File: config.mk
export PLATFORM = asap7
export DESIGN_NAME = vga_sync_gen
export DESIGN_NICKNAME = d
export VERILOG_FILES = /design/src/rtl/vga_sync_gen.sv
export SDC_FILE = /design/constraint.sdc
export NUM_CORES = 1
export LEC_CHECK = 0
export ABC_AREA = 1
export BUFFER_PORTS_ARGS = -buffer_cell BUFx2_ASAP7_75t_R
export CAP_MARGIN = 20
export CELL_PAD_IN_SITES_DETAIL_PLACEMENT = 0
export CELL_PAD_IN_SITES_GLOBAL_PLACEMENT = 1
export CORE_MARGIN = 2
export CORE_UTILIZATION = 40
export CORNER = TC
export CTS_CLUSTER_SIZE = 24
export DETAILED_ROUTE_END_ITERATION = 6
export GPL_TIMING_DRIVEN = 1
export PLACE_DENSITY = 0.75
export SYNTH_ARGS = -nofsm -noshare
export SYNTH_HDL_FRONTEND = slang
export SYNTH_SLANG_ARGS = --single-unit
File: constraint.sdc
# times in ps, capacitances in fF
create_clock -name clk -period 533 [get_ports clk]
set_input_delay 106.6 -clock clk [delete_from_list [all_inputs] [get_ports clk]]
set_output_delay 106.6 -clock clk [all_outputs]
set_load 1 [all_outputs]
File: src/rtl/vga_sync_gen.sv
// vga_sync_gen: free-running VGA timing generator (640x480@60 default).
// Ports: clk, rst_n (async low), en in; pix_tick, xcoor, ycoor, active,
// hsync, vsync, line_start, frame_start out.
module vga_sync_gen #(
  parameter int   H_ACTIVE = 640,
  parameter int   H_FP     = 16,
  parameter int   H_SYNC   = 96,
  parameter int   H_BP     = 48,
  parameter int   V_ACTIVE = 480,
  parameter int   V_FP     = 10,
  parameter int   V_SYNC   = 2,
  parameter int   V_BP     = 33,
  parameter int   CLK_DIV  = 1,
  parameter logic SYNC_POL = 1'b0
) (
  input  logic       clk,
  input  logic       rst_n,
  input  logic       en,
  output logic       pix_tick,
  output logic [9:0] xcoor,
  output logic [9:0] ycoor,
  output logic       active,
  output logic       hsync,
  output logic       vsync,
  output logic       line_start,
  output logic       frame_start
);

  localparam int H_TOTAL = H_ACTIVE + H_FP + H_SYNC + H_BP;
  localparam int V_TOTAL = V_ACTIVE + V_FP + V_SYNC + V_BP;

  localparam logic [9:0] H_LAST = 10'(H_TOTAL - 1);
  localparam logic [9:0] V_LAST = 10'(V_TOTAL - 1);
  localparam logic [9:0] H_VIS  = 10'(H_ACTIVE);
  localparam logic [9:0] V_VIS  = 10'(V_ACTIVE);
  localparam logic [9:0] HS_BEG = 10'(H_ACTIVE + H_FP);
  localparam logic [9:0] HS_END = 10'(H_ACTIVE + H_FP + H_SYNC);
  localparam logic [9:0] VS_BEG = 10'(V_ACTIVE + V_FP);
  localparam logic [9:0] VS_END = 10'(V_ACTIVE + V_FP + V_SYNC);

  localparam logic [1:0] DIV_LAST = 2'(CLK_DIV - 1);

  logic [1:0] div_cnt;
  logic       h_wrap;
  logic       v_wrap;
  logic [9:0] x_nxt;
  logic [9:0] y_nxt;
  logic       hs_nxt;
  logic       vs_nxt;
  logic       act_nxt;

  assign pix_tick = en && (div_cnt == DIV_LAST);

  always_comb begin
    h_wrap = (xcoor == H_LAST);
    v_wrap = (ycoor == V_LAST);
    x_nxt  = h_wrap ? 10'd0 : xcoor + 10'd1;
    y_nxt  = ycoor;
    if (h_wrap) begin
      y_nxt = v_wrap ? 10'd0 : ycoor + 10'd1;
    end
    // Decode from next values so registered syncs line up with coords.
    hs_nxt  = (x_nxt >= HS_BEG) && (x_nxt < HS_END);
    vs_nxt  = (y_nxt >= VS_BEG) && (y_nxt < VS_END);
    act_nxt = (x_nxt < H_VIS) && (y_nxt < V_VIS);
  end

  always_ff @(posedge clk or negedge rst_n) begin
    if (!rst_n) begin
      div_cnt <= 2'd0;
    end else if (en) begin
      div_cnt <= pix_tick ? 2'd0 : div_cnt + 2'd1;
    end
  end

  always_ff @(posedge clk or negedge rst_n) begin
    if (!rst_n) begin
      xcoor       <= 10'd0;
      ycoor       <= 10'd0;
      active      <= 1'b1;
      hsync       <= ~SYNC_POL;
      vsync       <= ~SYNC_POL;
      line_start  <= 1'b0;
      frame_start <= 1'b0;
    end else begin
      line_start  <= pix_tick && h_wrap;
      frame_start <= pix_tick && h_wrap && v_wrap;
      if (pix_tick) begin
        xcoor  <= x_nxt;
        ycoor  <= y_nxt;
        active <= act_nxt;
        hsync  <= hs_nxt ? SYNC_POL : ~SYNC_POL;
        vsync  <= vs_nxt ? SYNC_POL : ~SYNC_POL;
      end
    end
  end

endmodule

File: asap7_excerpts/config.mk
# Excerpt of asap7/config.mk
# A value set with ?= is a default, which the design's own settings replace.
export DONT_USE_CELLS          = *x1p*_ASAP7* *xp*_ASAP7*
export DONT_USE_CELLS          += SDF* ICG*
export IO_PLACER_H             ?= M4
export IO_PLACER_V             ?= M5
export PLACE_DENSITY ?= 0.60
export MIN_ROUTING_LAYER       ?= M2
export MIN_CLK_ROUTING_LAYER   ?= M4
export MAX_ROUTING_LAYER       ?= M7
File: asap7_excerpts/tech.lef
# Excerpt of asap7/lef/asap7_tech_1x_201209.lef
LAYER M1
  TYPE ROUTING ;
  DIRECTION VERTICAL ;
  PITCH 0.036 ;
  WIDTH 0.018 ;
END M1
LAYER M2
  TYPE ROUTING ;
  DIRECTION HORIZONTAL ;
  WIDTH 0.018 ;
  PITCH 0.045 0.036 ;
END M2
LAYER M3
  TYPE ROUTING ;
  DIRECTION VERTICAL ;
  PITCH 0.036 ;
  WIDTH 0.018 ;
END M3
LAYER M4
  TYPE ROUTING ;
  DIRECTION HORIZONTAL ;
  PITCH 0.048 ;
  WIDTH 0.024 ;
END M4
LAYER M5
  TYPE ROUTING ;
  DIRECTION VERTICAL ;
  PITCH 0.048 ;
  WIDTH 0.024 ;
END M5
LAYER M6
  TYPE ROUTING ;
  DIRECTION HORIZONTAL ;
  PITCH 0.064 ;
  WIDTH 0.032 ;
END M6
LAYER M7
  TYPE ROUTING ;
  DIRECTION VERTICAL ;
  PITCH 0.064 ;
  WIDTH 0.032 ;
  TYPE ROUTING ;
  DIRECTION VERTICAL ;
END M7
# Excerpt of asap7/lef/asap7sc7p5t_28_R_1x_220121a.lef
SITE asap7sc7p5t
  CLASS CORE ;
  SIZE 0.054 BY 0.270 ;
END asap7sc7p5t
File: asap7_excerpts/setRC.tcl
# Excerpt of asap7/setRC.tcl
# Resistance in kohm and capacitance in fF, per um of wire. Final timing uses extracted values instead.
set_layer_rc -layer M2 -resistance 4.62311E-02 -capacitance 1.84542E-01
set_layer_rc -layer M3 -resistance 3.63251E-02 -capacitance 1.53955E-01
set_layer_rc -layer M4 -resistance 2.03083E-02 -capacitance 1.89434E-01
set_layer_rc -layer M5 -resistance 1.93005E-02 -capacitance 1.71593E-01
set_layer_rc -layer M6 -resistance 1.18619E-02 -capacitance 1.76146E-01
set_layer_rc -layer M7 -resistance 1.25311E-02 -capacitance 1.47030E-01
set_wire_rc -signal -resistance 3.23151E-02 -capacitance 1.73323E-01
set_wire_rc -clock -resistance 5.13971E-02 -capacitance 1.44549E-01
File: asap7_excerpts/cells.lib
/* An excerpt, not the whole library; the values are those that the flow read. It holds, for a
   selection of cell families, the type with the most total area after synthesis (run 1). Some cells
   of the worst setup path after synthesis (run 1) are included. Delay tables are given for some
   arcs of that path. All files have the units and conditions of the first. Everything else is left
   out. */
/* asap7/lib/NLDM/asap7sc7p5t_INVBUF_RVT_TT_nldm_220122.lib.gz */
library (asap7sc7p5t_INVBUF_RVT_TT_nldm_211120) {
  delay_model : table_lookup;
  capacitive_load_unit (1,ff);
  leakage_power_unit : "1pW";
  time_unit : "1ps";
  voltage_unit : "1V";
  nom_temperature : 25;
  nom_voltage : 0.7;
  operating_conditions (PVT_0P7V_25C) {
    process : 1;
    temperature : 25;
    voltage : 0.7;
  }
  lu_table_template (delay_template_7x7_x1) {
    variable_1 : input_net_transition;
    variable_2 : total_output_net_capacitance;
  }
  cell (BUFx2_ASAP7_75t_R) {
    area : 0.0729;
    pin (Y) {
      direction : output;
      function : "A";
      timing () {
        related_pin : "A";
        timing_sense : positive_unate;
        timing_type : combinational;
        cell_rise (delay_template_7x7_x1) {
          index_1 ("5, 10, 20, 40, 80, 160, 320");
          index_2 ("1.44, 2.88, 5.76, 11.52, 23.04, 46.08, 92.16");
          values ( \
            "17.1391, 20.4947, 26.5415, 38.1179, 60.9729, 106.576, 197.685", \
            "18.9382, 22.2233, 28.3809, 39.8884, 62.7182, 108.327, 199.436", \
            "22.2077, 25.515, 31.5351, 43.0399, 65.9169, 111.526, 202.637", \
            "27.6291, 31.04, 37.1229, 48.6769, 71.4952, 117.088, 208.215", \
            "34.9755, 38.488, 44.615, 56.2311, 79.1033, 124.755, 215.846", \
            "44.65, 48.4698, 54.6971, 66.3408, 89.2373, 135.164, 226.117", \
            "56.8816, 61.3067, 67.9985, 79.7046, 102.412, 148.057, 239.265" \
          );
        }
      }
    }
    pin (A) {
      direction : input;
      capacitance : 0.534279;
    }
  }
}
/* asap7/lib/NLDM/asap7sc7p5t_SEQ_RVT_TT_nldm_220123.lib */
library (asap7sc7p5t_SEQ_RVT_TT_nldm_220123) {
  cell (DFFASRHQNx1_ASAP7_75t_R) {
    area : 0.37908;
    leakage_power () {
      value : 288.555;
    }
    pin (QN) {
      direction : output;
      function : "IQN";
    }
    pin (CLK) {
      direction : input;
      capacitance : 0.462899;
    }
    pin (D) {
      direction : input;
      capacitance : 0.561679;
    }
    pin (RESETN) {
      direction : input;
      capacitance : 0.73979;
    }
    pin (SETN) {
      direction : input;
      capacitance : 1.07945;
    }
    ff (IQN,IQNN) {
      clear : "!SETN";
      clocked_on : "CLK";
      next_state : "!D";
      preset : "!RESETN";
    }
  }
}
/* asap7/lib/NLDM/asap7sc7p5t_SIMPLE_RVT_TT_nldm_211120.lib.gz */
library (asap7sc7p5t_SIMPLE_RVT_TT_nldm_211120) {
  lu_table_template (delay_template_7x7_x1) {
    variable_1 : input_net_transition;
    variable_2 : total_output_net_capacitance;
  }
  cell (AND3x1_ASAP7_75t_R) {
    area : 0.08748;
    pin (Y) {
      direction : output;
      function : "(A * B * C)";
      timing () {
        related_pin : "C";
        timing_sense : positive_unate;
        timing_type : combinational;
        cell_rise (delay_template_7x7_x1) {
          index_1 ("5, 10, 20, 40, 80, 160, 320");
          index_2 ("0.72, 1.44, 2.88, 5.76, 11.52, 23.04, 46.08");
          values ( \
            "23.3016, 27.0503, 33.5195, 45.324, 68.1895, 113.614, 204.341", \
            "24.2844, 28.0267, 34.4878, 46.3021, 69.1707, 114.61, 205.326", \
            "26.0358, 29.7683, 36.2138, 48.0218, 70.8849, 116.319, 207.043", \
            "28.9377, 32.7618, 39.3041, 51.1692, 74.0579, 119.489, 210.214", \
            "33.3822, 37.2865, 43.9505, 56.0574, 79.0223, 124.483, 215.224", \
            "39.6781, 43.7865, 50.6245, 62.7533, 85.8418, 131.498, 222.377", \
            "48.1156, 52.6303, 59.9047, 72.4038, 95.6326, 141.312, 232.267" \
          );
        }
      }
    }
    pin (A) {
      direction : input;
      capacitance : 0.589755;
    }
    pin (B) {
      direction : input;
      capacitance : 0.553015;
    }
    pin (C) {
      direction : input;
      capacitance : 0.55229;
    }
  }
  cell (NAND2x1_ASAP7_75t_R) {
    area : 0.08748;
    leakage_power () {
      value : 91.2355;
    }
    pin (Y) {
      direction : output;
      function : "(!A) + (!B)";
    }
    pin (A) {
      direction : input;
      capacitance : 0.990183;
    }
    pin (B) {
      direction : input;
      capacitance : 0.990331;
    }
  }
  cell (NOR2x1_ASAP7_75t_R) {
    area : 0.08748;
    leakage_power () {
      value : 82.0628;
    }
    pin (Y) {
      direction : output;
      function : "(!A * !B)";
    }
    pin (A) {
      direction : input;
      capacitance : 1.00136;
    }
    pin (B) {
      direction : input;
      capacitance : 1.01718;
    }
  }
}
======== Cells and area after synthesis (run 1), for the excerpt's cell types ========
cells by type
  library cell                   count  area of all instances (sq um)
  DFFASRHQNx1                    27     10.235
  NOR2x1                         40     3.499
  NAND2x1                        27     2.362
  BUFx2                          7      0.510
  AND3x1                         3      0.262
  types not in the excerpt (20)  123    12.422
  all cells                      227    29.291

======== Worst setup path after synthesis (run 1), arc by arc ========
No wires, ideal clock.
launch
  path kind ............................... input -> output
  input arrival ........................... 106.6 ps
arcs
  library cell  pins    edge in and out  input transition (ps)  fanout  output load (fF)  arc delay (ps)
  AND3x1        C -> Y  rise -> rise     0.0                    2       1.09              24.2
  BUFx2         A -> Y  rise -> rise     16.6                   10      7.95              34.8
  BUFx2         A -> Y  rise -> rise     38.4                   10      8.12              41.4
end of the path
  arrival ................................. 207.1 ps
  required time ........................... 426.4 ps
  slack ................................... 219.3 ps

==> results.yml, run 1 <==
critical_path:
  crit_path_end: "pix_tick"
  critPathMaxFanout: 20
  crit_required_ps: 426
  worstRegToRegCells: 9
  critPathKind: "flop to output pin"
  r2r_setup_slack_ps: 200
  critPathLaunch: "div_cnt[1]"
  cp.arrival_ps: 237
  cpMaxStageDelayCell: "DFFASRHQNx1"
  critPathLaunchType: "flop"
  crit-reg2reg-capture: "vsync"
  path_cells: "AND3x1, BUFx3, BUFx2"
  max_stage_delay_ps: 79
  rr_startpoint: "xcoor[6]"
  critPathCaptureType: "output pin"
timing:
  timing.hold.ws_ps: 63.0
  fmaxAchievable_ghz: 2.91
  period_share: 0.645
  finalSetupViolations: 0
  maxSlewHeadroom: 0.600
  finalHoldViolations: 0
  tightest_slew_ps: 128
  fin_crit_ps: 344
  rsz0062_at_grt: "false"
  slew_viol_final: 0
  setup_tns_ps: 0
  fin_skew_ps: 5.94
synth:
  ys_seq_area_frac: 0.349
  synth-compound-area-share: 0.175
  synthDistinctLibCells: 25
  syn-cell-area_um2: 29.3
  synth_fa_ha_area_frac: 0
  synth_comb_area_leader: "simple AND/OR/NAND/NOR gates"
  syn_inst: 227
  yosysTopAreaCell: "DFFASRHQNx1"
  ys_ff_latch: 27
  synth_warnings: 1
  yosys.area_share.simple: 0.333
  syn_avg_cell_area_um2: 0.129
  synth_top_area_frac: 0.349
  synthTopCellsByArea: "DFFASRHQNx1, NOR2x1, NAND2x1"
  synth_xor_area_frac: 0.0602
detailed_routing:
  drtIter0Drc: 19
  vias: 1884
  firstDrtPassIters: 2
  vias_per_cell: 5.56
  wl_m4_um: 37
  wl_m2_um: 226
  wl_m3_um: 246
  wirelength_um: 523
  ant_nets: 0
  wire_per_inst_um: 1.54
  drcViolationCount: 0
  top_layer_used: "M5"
finish:
  fin_nets: 281
  fin_util: 0.478
  drive_gt1_frac: 0.235
  area_growth_pct: 15.8
  layout_common_cells: "NOR2x1, INVx1, BUFx2"
  n_antenna_cell: 0
  final_common_cell: "NOR2x1"
global_route:
  grt-ovfl-total: 0
  track_usage: 0.0411
  grt_pass1_vias: 1788
  grt_pass1_wl_um: 869
  grt_max_degree: 28
placed_design:
  portBuffers: 28
  dp_hpwl_um: 431
  gp_congestion: 0.527
floorplan:
  die_area_um2: 158
  io_pins: 29
  die_h_um: 12.6
  start_util: 0.413
  die_x_um: 12.6
  num_rows: 31
  core_um2: 71.0
power:
  p_per_area_nw_per_um2: 5370
  vdd_drop_max_mv: 1.19
  power_leakage_nw: 24.6
clock_tree:
  cts_setup_buffers: 0
  cts_buffers: 3
  cts_resized: 0
  postCtsHoldBufs: 0
  h-tree-depth: 1
  cts_root_buffer: "BUFx2"
  clkTransAtPathRegs_ps: 50
  cts_sinks: 27
  cts.path.max_buffers: 2
  clk-insertion-delay-late_ps: 53
  cts_tree: "built"
run_status:
  status: "completed"
flow_run:
  drv_cap: 0
min_path:
  hold_path.class: "input pin to asynchronous set/reset pin"
## flip-flops by register name (all words and copies together) (netlist names)
register / cells
line_start: 1
ycoor: 10
hsync: 1
div_cnt: 2
xcoor: 10
active: 1
vsync: 1
frame_start: 1
## where the power goes
group,internal [mW],switching (mW),total (mW)
Combinational,0.0357,0.0447,0.0804
Clock,0.00685,0.0193,0.0261
Sequential,0.0586,0.0169,0.0756
Total,0.101,0.0809,0.182
## cells by family after synthesis
family	after synthesis
AND/OR/NAND/NOR	95
AO/OA/AOI/OAI	48
buffers and inverters	45
flip-flops	27
XOR/XNOR	11
other	1
## worst max-delay path: cells and delay by family, from the launching register on
kind	cells	cell delay, ps
buffers and inverters	2	71
flip-flops	1	79
AND/OR/NAND/NOR	1	31
## cells in the mapped netlist
master,instances
NOR2x1,40
INVx1,33
DFFASRHQNx1,27
NAND2x1,27
OAI21x1,16
AO21x1,14
AOI21x1,11
XOR2x2,11
BUFx2,7
NAND3x1,6
OA21x2,6
NOR3x1,5
AND2x2,4
NOR2x2,4
AND3x1,3
NAND2x2,3
INVx2,2
AND4x1,1
BUFx3,1
BUFx6f,1
INVx3,1
NAND3x2,1
OAI22x1,1
OR3x1,1
TIEHIx1,1
## worst min path at each step
| stage | end | slack [ps] | cells after the start |
|---|---|---|---|
| floorplan | ycoor[9] | 69 | 1 |
| global placement | hsync | 71 | 3 |
| detailed placement | hsync | 72 | 3 |
| CTS | xcoor[1] | 64 | 1 |
| global route | xcoor[1] | 63 | 1 |
| finish | xcoor[1] | 63 | 1 |
## area by class of cell
class	instances	area (um2)
flip-flops and latches	27	10.2
multi-input cells	154	16.6
repair buffers	29	2.13
inverters	36	1.63
fillers	404	37.0
well taps	62	1.81
clock buffers	3	0.219
tie cells	27	1.18
clock inverters	1	0.0875
## metrics by stage
stage / instance area (um2) / power [mW] / setup slack (ps) / instances
2_1_floorplan: 30.4 / 0.143 / 219 / 253
3_3_place_gp: 33.6 / 0.159 / 199 / 335
3_5_place_dp: 33.6 / 0.159 / 193 / 335
4_1_cts: 33.9 / 0.185 / 187 / 339
5_1_grt: 33.9 / 0.191 / 178 / 339
6_report: 33.9 / 0.182 / 189 / 339
## metal layers
metal  track usage  vias to the layer above
M6               0                        0
M5          0.0106                        0
M7               0                        -
M4          0.0123                       19
M1               -                      773
M2          0.0964                     1024
M3          0.0801                       68
(Power assumes the default switching activity.)
==> run 2, diff against run 1 <==
--- a/config.mk
+++ b/config.mk
@@ -16,7 +16,7 @@
 export CTS_CLUSTER_SIZE = 24
 export DETAILED_ROUTE_END_ITERATION = 6
 export GPL_TIMING_DRIVEN = 1
-export PLACE_DENSITY = 0.75
+export PLACE_DENSITY = 0.77
 export SYNTH_ARGS = -nofsm -noshare
 export SYNTH_HDL_FRONTEND = slang
 export SYNTH_SLANG_ARGS = --single-unit
==> constraint.sdc (replaced) <==
# times in ps, capacitances in fF
create_clock -name clk -period 300 [get_ports clk]
set_input_delay 60 -clock clk [delete_from_list [all_inputs] [get_ports clk]]
set_output_delay 60 -clock clk [all_outputs]
set_load 1 [all_outputs]
==> run 2 against run 1 <==
Die area stayed put. Final cell count rose by 5.6%. Sequential power increased by 63%. Global-route usage increased by 0.17 points. Flip-flop and latch count did not move. Power is 93% higher. Critical path type unchanged. Largest cell class unchanged. Largest power group unchanged.
==> results.yml, run 2 (same netlist as run 1, synthesis figures left out) <==
run_status:
  status: "completed"
clock_tree:
  cts_tree: "built"
  h-tree-depth: 1
  clk-insertion-delay-late_ps: 55
  cts_buffers: 3
  cts_sinks: 27
  cts_resized: 0
  cts.path.max_buffers: 2
  clkTransAtPathRegs_ps: 51
  cts_root_buffer: "BUFx2"
  postCtsHoldBufs: 0
critical_path:
  cpMaxStageDelayCell: "DFFASRHQNx1"
  critPathMaxFanout: 9
  cp.arrival_ps: 227
  critPathKind: "flop to output pin"
  cp_top_family: "flip-flops"
  critPathLaunchType: "flop"
  path_buf_inv: 2
  critPathLaunch: "div_cnt[1]"
  rr_startpoint: "xcoor[1]"
  crit_required_ps: 240
  path_cells: "AND3x1, BUFx3, BUFx2"
  critPathCaptureType: "output pin"
  max_stage_delay_ps: 74
finish:
  final_common_cell: "NOR2x1"
  n_antenna_cell: 0
  layout.cells.non_filler: 358
  reg.largest.list: "xcoor: 10 flops, ycoor: 10 flops, div_cnt: 2 flops"
  drive_gt1_frac: 0.284
  layout_common_cells: "NOR2x1, INVx1, BUFx2"
  area_growth_pct: 21.7
  fin_nets: 300
min_path:
  hold_path.class: "input pin to asynchronous set/reset pin"
timing:
  period_share: 0.956
  finalHoldViolations: 0
  rsz0062_at_grt: "true"
  fin_crit_ps: 287
  tightest_slew_ps: 125
  timing.hold.ws_ps: 17.3
  fmaxAchievable_ghz: 3.49
  slew_viol_final: 0
  finalSetupViolations: 0
  maxSlewHeadroom: 0.609
  fin_skew_ps: 6.00
  setup_tns_ps: 0
  worst_slack_ps: 13.1
placed_design:
  pre_cts_slack_ps: 10.6
  numPlacedInstances: 349
  portBuffers: 28
  dp_hpwl_um: 438
  gp_congestion: 0.542
floorplan:
  die_area_um2: 158
  die_h_um: 12.6
  start_util: 0.413
  io_pins: 29
  num_rows: 31
  die_x_um: 12.6
  core_um2: 71.0
detailed_routing:
  wl_m4_um: 32
  wl_m2_um: 241
  vias: 1997
  drcViolationCount: 0
  vias_per_cell: 5.58
  firstDrtPassIters: 3
  drtIter0Drc: 30
  wl_m3_um: 260
  wirelength_um: 551
  wire_per_inst_um: 1.54
  ant_nets: 0
global_route:
  grt_pass1_wl_um: 906
  grt_max_degree: 28
  grt_pass1_vias: 1865
  grt-ovfl-total: 0
  track_usage: 0.0429
flow_run:
  drv_cap: 0
power:
  p_total_mw: 0.351
  vdd_drop_max_mv: 2.25
  power_leakage_nw: 27.9
  p_per_area_nw_per_um2: 9840
==> run 2: changes by cell type in the layout (fill, tap and decap cells not counted), sizes merged <==
cell,delta
BUF,+19
==> run 2: where the power goes <==
group / total [mW] / switching [mW] / internal, mW / leakage [nW]
logic: 0.179 / 0.0966 / 0.0824 / 23.3
registers: 0.123 / 0.0191 / 0.104 / 4.31
clock network: 0.0486 / 0.0363 / 0.0122 / 0.307
total: 0.351 / 0.152 / 0.199 / 27.9
==> run 2: path summary, 6_finish.rpt <==
| check | slack [ps] | cells past startpoint | to |
|---|---|---|---|
| min in group clk | 23 | 2 | div_cnt[1] |
| max in group asynchronous | 222 | 1 | vsync |
| min | 17 | 1 | xcoor[2] |
| max | 13 | 3 | pix_tick |
| min reg2reg | 68 | 3 | hsync |
| max reg2reg | 14 | 8 | active |
==> run 2: worst register-to-register path, stage by stage, from the launching register on <==
cell	delay, ps
DFFASRHQNx1	78
NOR2x2	25
NAND2x2	25
NOR2x2	17
NAND2x2	33
NOR2x2	26
AOI21x1	23
NOR3x1	25
OAI21x1	17
==> run 2: cell type report <==
class,count,area (um2)
timing repair buffer,48,3.85
tie,27,1.18
multi-input combinational,154,16.6
inverter,36,1.63
sequential,27,10.2
tap,62,1.81
fill,410,35.3
clock inverter,1,0.0875
clock buffer,3,0.219
==> run 2: per-stage QoR <==
| stage | cell area [um2] | utilization |
|---|---|---|
| CTS | 35.2 | 0.496 |
| detailed placement | 34.9 | 0.492 |
| global placement | 34.9 | 0.492 |
| finish | 35.6 | 0.502 |
| global route | 35.6 | 0.502 |
| floorplan | 30.4 | - |
==> run 2: routing by layer <==
layer / up-vias / share of wire / GRT usage
M2: 1096 / 0.44 / 0.103
M1: 811 / - / -
M3: 69 / 0.47 / 0.0833
M5: 0 / 0.031 / 0.0106
M6: 0 / 0 / 0
M4: 21 / 0.058 / 0.0110
M7: - / 0 / 0
==> run 2: what timing repair did <==
action,CTS,global route
endpoints found under the hold margin,0,0
setup buffers,0,5
endpoints found under the setup margin,0,5
